--- src/rtl/input_conditioner_if.sv ---
// Switch/key conditioning bus: raw inputs in, debounced levels and edge pulses out.
// The master drives raw_in (board side); the slave is the conditioner itself.
interface input_conditioner_if #(
  parameter int N_CH = 2
);
  logic [N_CH-1:0] raw_in;
  logic [N_CH-1:0] clean_lvl;
  logic [N_CH-1:0] rise_pls;
  logic [N_CH-1:0] fall_pls;

  modport master (
    output raw_in,
    input  clean_lvl,
    input  rise_pls,
    input  fall_pls
  );

  modport slave (
    input  raw_in,
    output clean_lvl,
    output rise_pls,
    output fall_pls
  );
endinterface

--- src/rtl/input_conditioner.sv ---
// Per-channel two-flop synchroniser, saturating debounce counter and 4-state FSM
// producing a clean level plus registered one-cycle rise/fall pulses.
module input_conditioner #(
  parameter int N_CH            = 2,
  parameter int DEBOUNCE_CYCLES = 1000000,
  parameter int ACTIVE_LOW      = 0
) (
  input  logic                CLK_50MHz,
  input  logic                rst_n,
  input_conditioner_if.slave  bus,
  output logic [2*N_CH-1:0]   state_dbg_o
);

  localparam int             CW       = $clog2(DEBOUNCE_CYCLES + 1);
  localparam logic [CW-1:0]  CNT_LAST = CW'(DEBOUNCE_CYCLES - 1);
  localparam logic [CW-1:0]  CNT_MAX  = {CW{1'b1}};

  typedef enum logic [1:0] {
    LOW_STABLE  = 2'd0,
    LOW_CHK     = 2'd1,
    HIGH_STABLE = 2'd2,
    HIGH_CHK    = 2'd3
  } state_e;

  logic [N_CH-1:0] raw_pol;
  logic [N_CH-1:0] s1_q;
  logic [N_CH-1:0] s2_q;
  logic [N_CH-1:0] lvl_w;
  logic [N_CH-1:0] rise_w;
  logic [N_CH-1:0] fall_w;

  assign raw_pol = (ACTIVE_LOW != 0) ? ~bus.raw_in : bus.raw_in;

  always_ff @(posedge CLK_50MHz or negedge rst_n) begin
    if (!rst_n) begin
      s1_q <= '0;
      s2_q <= '0;
    end else begin
      s1_q <= raw_pol;
      s2_q <= s1_q;
    end
  end

  for (genvar g = 0; g < N_CH; g++) begin : g_ch
    state_e        state_q;
    logic [CW-1:0] cnt_q;
    logic          lvl_q;
    logic          rise_q;
    logic          fall_q;

    // Pulses default low every cycle so an accept yields exactly one cycle high.
    always_ff @(posedge CLK_50MHz or negedge rst_n) begin
      if (!rst_n) begin
        state_q <= LOW_STABLE;
        cnt_q   <= '0;
        lvl_q   <= 1'b0;
        rise_q  <= 1'b0;
        fall_q  <= 1'b0;
      end else begin
        rise_q <= 1'b0;
        fall_q <= 1'b0;
        case (state_q)
          LOW_STABLE: begin
            if (s2_q[g]) begin
              state_q <= LOW_CHK;
              cnt_q   <= CW'(1);
            end else begin
              cnt_q   <= '0;
            end
          end
          LOW_CHK: begin
            if (!s2_q[g]) begin
              state_q <= LOW_STABLE;
              cnt_q   <= '0;
            end else if (cnt_q == CNT_LAST) begin
              state_q <= HIGH_STABLE;
              cnt_q   <= '0;
              lvl_q   <= 1'b1;
              rise_q  <= 1'b1;
            end else if (cnt_q != CNT_MAX) begin
              cnt_q   <= cnt_q + CW'(1);
            end
          end
          HIGH_STABLE: begin
            if (!s2_q[g]) begin
              state_q <= HIGH_CHK;
              cnt_q   <= CW'(1);
            end else begin
              cnt_q   <= '0;
            end
          end
          HIGH_CHK: begin
            if (s2_q[g]) begin
              state_q <= HIGH_STABLE;
              cnt_q   <= '0;
            end else if (cnt_q == CNT_LAST) begin
              state_q <= LOW_STABLE;
              cnt_q   <= '0;
              lvl_q   <= 1'b0;
              fall_q  <= 1'b1;
            end else if (cnt_q != CNT_MAX) begin
              cnt_q   <= cnt_q + CW'(1);
            end
          end
          default: begin
            state_q <= LOW_STABLE;
            cnt_q   <= '0;
          end
        endcase
      end
    end

    assign lvl_w[g]              = lvl_q;
    assign rise_w[g]             = rise_q;
    assign fall_w[g]             = fall_q;
    assign state_dbg_o[2*g +: 2] = state_q;
  end

  assign bus.clean_lvl = lvl_w;
  assign bus.rise_pls  = rise_w;
  assign bus.fall_pls  = fall_w;

endmodule

--- src/flat_wrapper.sv ---
// flat-port wrapper written by rule: the top's interface ports become plain ports
module input_conditioner_flat 
#(
  parameter int N_CH            = 2,
  parameter int DEBOUNCE_CYCLES = 1000000,
  parameter int ACTIVE_LOW      = 0
)
  (CLK_50MHz, rst_n, state_dbg_o, bus_raw_in, bus_clean_lvl, bus_rise_pls, bus_fall_pls);
  input_conditioner_if #(.N_CH(N_CH)) bus_i ();
  input  logic CLK_50MHz;
  input  logic rst_n;
  output logic [2*N_CH-1:0] state_dbg_o;
  input wire logic [$bits(bus_i.raw_in)-1:0] bus_raw_in;
  output wire logic [$bits(bus_i.clean_lvl)-1:0] bus_clean_lvl;
  output wire logic [$bits(bus_i.rise_pls)-1:0] bus_rise_pls;
  output wire logic [$bits(bus_i.fall_pls)-1:0] bus_fall_pls;
  assign bus_i.raw_in = bus_raw_in;
  assign bus_clean_lvl = bus_i.clean_lvl;
  assign bus_rise_pls = bus_i.rise_pls;
  assign bus_fall_pls = bus_i.fall_pls;
  input_conditioner #(.N_CH(N_CH), .DEBOUNCE_CYCLES(DEBOUNCE_CYCLES), .ACTIVE_LOW(ACTIVE_LOW)) u_core (.CLK_50MHz(CLK_50MHz), .rst_n(rst_n), .bus(bus_i), .state_dbg_o(state_dbg_o));
endmodule
--- config.mk ---
export PLATFORM = ihp-sg13g2
export DESIGN_NAME = input_conditioner_flat
export DESIGN_NICKNAME = d
export VERILOG_FILES = /design/src/rtl/input_conditioner_if.sv /design/src/rtl/input_conditioner.sv /design/src/flat_wrapper.sv
export SDC_FILE = /design/constraint.sdc
export NUM_CORES = 1
export LEC_CHECK = 0
export BUFFER_PORTS_ARGS = -buffer_cell sg13g2_buf_2
export CAP_MARGIN = 20
export CORE_MARGIN = 20
export CORE_UTILIZATION = 55
export CTS_CLUSTER_SIZE = 5
export DETAILED_ROUTE_END_ITERATION = 10
export PLACE_DENSITY = 0.76
export SLEW_MARGIN = 10
export SYNTH_ARGS = -nofsm -noshare
export SYNTH_HDL_FRONTEND = slang
export SYNTH_SLANG_ARGS = --single-unit
--- constraint.sdc ---
create_clock -name CLK_50MHz -period 3.3 [get_ports CLK_50MHz]
set_clock_uncertainty 0.05 [all_clocks]
set_input_delay 0.66 -clock CLK_50MHz [delete_from_list [all_inputs] [get_ports CLK_50MHz]]
set_output_delay 0.66 -clock CLK_50MHz [all_outputs]
set_load 0.02 [all_outputs]
; Yosys cells after proc, flatten, opt, wreduce, memory -nomap -nowiden
; Cells that the tools add are included.
[op_classes]
add_sub_neg = 2
n_eq_ne = 26
n_mux = 48
reduce_logical = 8
[op_table]
columns = op, n
row1 = 20-bit two-way mux, 8
row2 = 20-bit case mux with 4 select lines, 2
row3 = "20-bit by 1-bit adder with 20-bit output, second input constant", 2
row4 = "20-bit equality test, second input constant", 2
row5 = "20-bit != test, second input constant", 2
row6 = 2-bit two-way mux, 12
row7 = 1-bit two-way mux, 22
row8 = "2-bit by 1-bit != test with 1-bit output, second input constant", 8
row9 = 2-bit case mux with 4 select lines, 2
row10 = 5-bit AND reduction, 2
row11 = "2-bit equality test, second input constant", 4
row12 = "2-bit != test, second input constant", 4
row13 = 4-bit AND reduction, 2
row14 = "3-bit by 1-bit != test with 1-bit output, second input constant", 2
row15 = "3-bit != test, second input constant", 2
row16 = "2-bit by 1-bit equality test with 1-bit output, second input constant", 2
row17 = 2-bit zero test, 2
row18 = 1-bit case mux with 2 select lines, 2
row19 = 2-bit nonzero test, 2
[totals]
ff_bits = 54
inputBits = 4
out_inout_bits = 10
wordCells = 96

; Depth between registers and ports, before layout
[depth]
depth_word = 5
mapped_depth = 6
ltp_nobuf = 5

; Least setup slack after synthesis
; No wires, ideal clock.
[synth_timing]
kind = register -> register
start = register u_core.g_ch[0].cnt_q[0]
end = register u_core.g_ch[0].cnt_q[18]
setup_ps = 132
arrival_ps = 1104
t_required_ps = 3118
slack_ps = 2014
stages_incl_launch_ff = 7
n_path_buf = 1
cell_sequence = dfrbpq_1 > nand4_1 > nor4_2 > and3_1 > buf_8 > and4_1 > nor3_1
[synth_via]
elab_chain_len = 5
elab_cells_between_ends = 8
classes_between = add/sub (1) / eq/ne (2) / mux (5)
[synth_lines]
columns = element, line_no
row1 = from (decl), input_conditioner.sv:46  ; logic [CW-1:0] cnt_q;
row2 = from (signal assigned), input_conditioner.sv:81  ; cnt_q <= cnt_q + CW'(1);
row3 = from (signal assigned), input_conditioner.sv:102  ; cnt_q <= cnt_q + CW'(1);
row4 = 20-bit by 1-bit adder with 20-bit output or 20-bit != test (tied branches), n/a
row5 = 20-bit two-way mux, "input_conditioner.sv:80, input_conditioner.sv:101"
row6 = 20-bit two-way mux *, input_conditioner.sv:96  ; end else if (cnt_q == CNT_LAST) begin
row7 = "20-bit two-way mux, on equally long branches", "input_conditioner.sv:93, input_conditioner.sv:72"
row8 = 20-bit case mux with 4 select lines *, input_conditioner.sv:62  ; case (state_q)
; Every way passes the cells marked *; elsewhere a longest branch is shown, timed or not.
; A chain may end at the register's enable or synchronous reset.

; Worst setup path after layout
[layout_timing]
start = register u_core.g_ch[1].cnt_q[0]
end = register u_core.g_ch[1].cnt_q[15]
[layout_via]
elab_chain_len = 5
elab_cells_between_ends = 8
classes_between = add/sub (1) / eq/ne (2) / mux (5)
[layout_lines]
columns = element, line_no
row1 = from (decl), input_conditioner.sv:46
row2 = from (signal assigned), input_conditioner.sv:81
row3 = from (signal assigned), input_conditioner.sv:102
row4 = 20-bit by 1-bit adder with 20-bit output or 20-bit != test (tied branches), n/a
row5 = 20-bit two-way mux, "input_conditioner.sv:80, input_conditioner.sv:101"
row6 = 20-bit two-way mux *, input_conditioner.sv:96
row7 = "20-bit two-way mux, on equally long branches", "input_conditioner.sv:93, input_conditioner.sv:72"
row8 = 20-bit case mux with 4 select lines *, input_conditioner.sv:62
; Marked as above.

==> impl_metrics.tcl <==
set metrics [dict create \
    power.density_nw_per_um2 232.3 \
    num_io_pins 14 \
    coreArea_um2 7971 \
    end_kind "flip-flop" \
    tns_ns 0 \
    rsz0062_at_grt "false" \
    syn-instance-count 253 \
    fin_crit_ns 1.585 \
    fin_crit_sh_pct 48.04 \
    detail_route.wl_per_cell_um 22.59 \
    hold_class "reg2reg" \
    grt-ovfl-total 0 \
    grt_pass1_wl_um 10430 \
    final_hold_viol_count 0 \
    power_frac_comb_pct 2.0 \
    finalWirelength_um 6303 \
    vdd_drop_max_uv 1722 \
    ys_seq_elements 54 \
    gr-usage-metal3_pct 8.214 \
    grtUsagemetal2_pct 13.47 \
    p_sw_share_pct 12.83 \
    yosysUniqueCellTypes 29 \
    max_freq_ghz 0.6308 \
    port-buffer-count 13 \
    num_rows 23 \
    final_layout_size_suffix_gt1_share_pct 10.04 \
    fp.dieH_um 132.0 \
    rr_worst_depth 6 \
    worstSetupPathType "reg2reg" \
    syn_nets 257 \
    drtAntennaViolNets 0 \
    via_per_inst 6.409 \
    antenna_cells 0 \
    hold_buffers 0 \
    power.share.clock_pct 20.0 \
    power.leakage_nw 210.4 \
    power_frac_seq_pct 78.0 \
    grt_usage_pct 5.256 \
    synthFlopType "dfrbpq_1" \
    grt_busiest_layer "Metal2" \
    syn_area_um2 4658 \
    critPathArrivalTime_ns 1.63 \
    status "finished clean" \
    power_mw 1.141 \
    cts_tree "done" \
    place_hpwl_um 4716 \
    p_int_mw 0.9947 \
    p_switching_mw 0.1464 \
    gp_congestion 0.4638 \
    finalSetupViolations 0 \
    finalMaxSlewViolations 0 \
    dr_total_vias 1788 \
    ys_seq_area_share_pct 56.80 \
    post-place-ws_ns 1.693 \
    path_max_fanout 8 \
    drt_iter0_markers 98 \
    cts_buffers 9 \
    die_x_um 132.0 \
    drc_errors 0 \
    antenna_found_initial 0 \
    grt_max_degree 9 \
    relSlewSlack_pct 83.38 \
    dieArea_um2 17430 \
    initial_core_util_pct 58.43 \
    taps 0 \
    drv_fanout 0 \
    first_pass_iters 4 \
    cts.repair.resized 0 \
    clock_sinks 54 \
    cts-root-buf "buf_4" \
    grt_pass1_vias 1838 \
    clock_latency_ns 0.23 \
    fin_nets 283 \
    critPathRequiredTime_ns 3.35 \
    hold_depth 0 \
    cts_setup_buffers 0 \
    area_growth_pct 5.493 \
    cap_violations 0 \
    cts.clk_slew.worst_paths_ns 0.05 \
    grt_use_metal4_pct 0 \
    ys_warn_count 1 \
    max-clock-path-buffers 2 \
    start_kind "flip-flop" \
    syn_area_per_cell_um2 18.41 \
    worstMarginPinSlew_ns 0.4167 \
    htree_levels 3 \
    worst_slack_ns 1.715 \
]
==> through the flow <==
stage	instance area (um^2)	util (%)	instances	hold slack (ns)
after detailed placement	4772	59.87	268	0.1368
after global routing	4913	61.64	279	0.1556
after global placement	4772	59.87	268	0.1356
after floorplan	4658	-	253	0.1336
after CTS	4913	61.64	279	0.1499
final	4913	61.64	279	0.1487
==> cells in the final DEF, fill, tap and decap left out <==
master / Yosys / routed
a21o_1: 6 / 6
a21oi_1: 37 / 37
and2_1: 6 / 6
and3_1: 4 / 4
and3_2: 1 / 1
and4_1: 8 / 8
buf_1: 9 / 13
buf_2: 1 / 13
buf_4: 0 / 9
dfrbpq_1: 54 / 54
inv_1: 14 / 16
mux2_1: 3 / 3
nand2_1: 15 / 15
nand2_2: 1 / 1
nand2b_1: 5 / 5
nand3_1: 12 / 12
nand3b_1: 2 / 2
nand4_1: 14 / 14
nor2_1: 7 / 7
nor2b_1: 5 / 5
nor3_1: 10 / 10
nor3_2: 3 / 3
nor4_1: 3 / 3
nor4_2: 1 / 1
o21ai_1: 9 / 9
or2_1: 1 / 1
or4_1: 2 / 2
xnor2_1: 11 / 11
xor2_1: 8 / 8
==> sequential cells by signal (all words and copies together), names as in the netlist <==
register             flops
u_core.g_ch.rise_q       2
u_core.g_ch.fall_q       2
u_core.s1_q              2
u_core.g_ch.lvl_q        2
u_core.g_ch.cnt_q       40
u_core.s2_q              2
u_core.g_ch.state_q      4
==> worst max-delay path, stage by stage, from the launching register on <==
cell and delay [ns]:
dfrbpq_1 0.23, nand4_1 0.38, nor3_2 0.19, buf_1 0.20
nand4_1 0.16, mux2_1 0.16, nor2b_1 0.09
==> power groups by stage <==
stage               logic, mW  registers (mW)  clock network (mW)
detailed placement     0.0234           0.902                   0
global route           0.0255           0.889               0.256
floorplan             0.00812           0.902                   0
finish                 0.0228           0.890               0.228
CTS                    0.0234           0.890               0.236
global placement       0.0230           0.902                   0
==> layout make-up <==
type / instances / area, um^2
Fill cell: 409 / 3057
Timing Repair Buffer: 26 / 212.3
Sequential cell: 54 / 2645
Clock buffer: 9 / 130.6
Clock inverter: 2 / 10.89
Inverter: 14 / 76.20
Multi-Input combinational cell: 174 / 1838
==> kinds of logic (layout without fill, tap and decap cells) <==
| group | Yosys count | in the layout | share of synthesized area, % |
|---|---|---|---|
| and+or+nand+nor | 100 | 100 | 21.78 |
| DFF | 54 | 54 | 56.80 |
| AOI/OAI and AO/OA | 52 | 52 | 10.60 |
| buffers and inverters | 25 | 51 | 3.740 |
| xor gates and xnor gates | 19 | 19 | 5.921 |
| muxes | 3 | 3 | 1.169 |
==> per-layer routing <==
layer   vias to the layer above  wire length (um)
Metal3                       17              2534
Metal4                        3                85
Metal2                      773              3643
Metal1                      995                 -
Metal5                        -                39
==> cells in the mapped netlist (all sizes together) (7+ instances only) <==
library cell | count | area share (%)
a21oi | 37 | 7.2
inv | 14 | 1.6
and4 | 8 | 2.5
xor2 | 8 | 2.5
xnor2 | 11 | 3.4
nor3 | 13 | 3.0
nand4 | 14 | 3.3
nand3 | 12 | 2.3
nand2 | 16 | 2.6
nor2 | 7 | 1.1
o21ai | 9 | 1.8
dfrbpq | 54 | 57
buf | 11 | 2.1
==> final timing paths <==
check | slack [ns] | from | endpoint
max reg2reg | 1.71 | u_core.g_ch[1].cnt_q[0]$_DFF_PN0_ | u_core.g_ch[1].cnt_q[15]$_DFF_PN0_
min in group asynchronous | 0.56 | rst_n | u_core.g_ch[1].cnt_q[18]$_DFF_PN0_
max in group asynchronous | 1.97 | rst_n | u_core.g_ch[0].state_q[1]$_DFFE_PN0P_
max | 1.71 | u_core.g_ch[1].cnt_q[0]$_DFF_PN0_ | u_core.g_ch[1].cnt_q[15]$_DFF_PN0_
min | 0.15 | u_core.s1_q[0]$_DFF_PN0_ | u_core.s2_q[0]$_DFF_PN0_
min reg2reg | 0.15 | u_core.s1_q[0]$_DFF_PN0_ | u_core.s2_q[0]$_DFF_PN0_
Note: power is estimated with default switching activity, not from simulation.
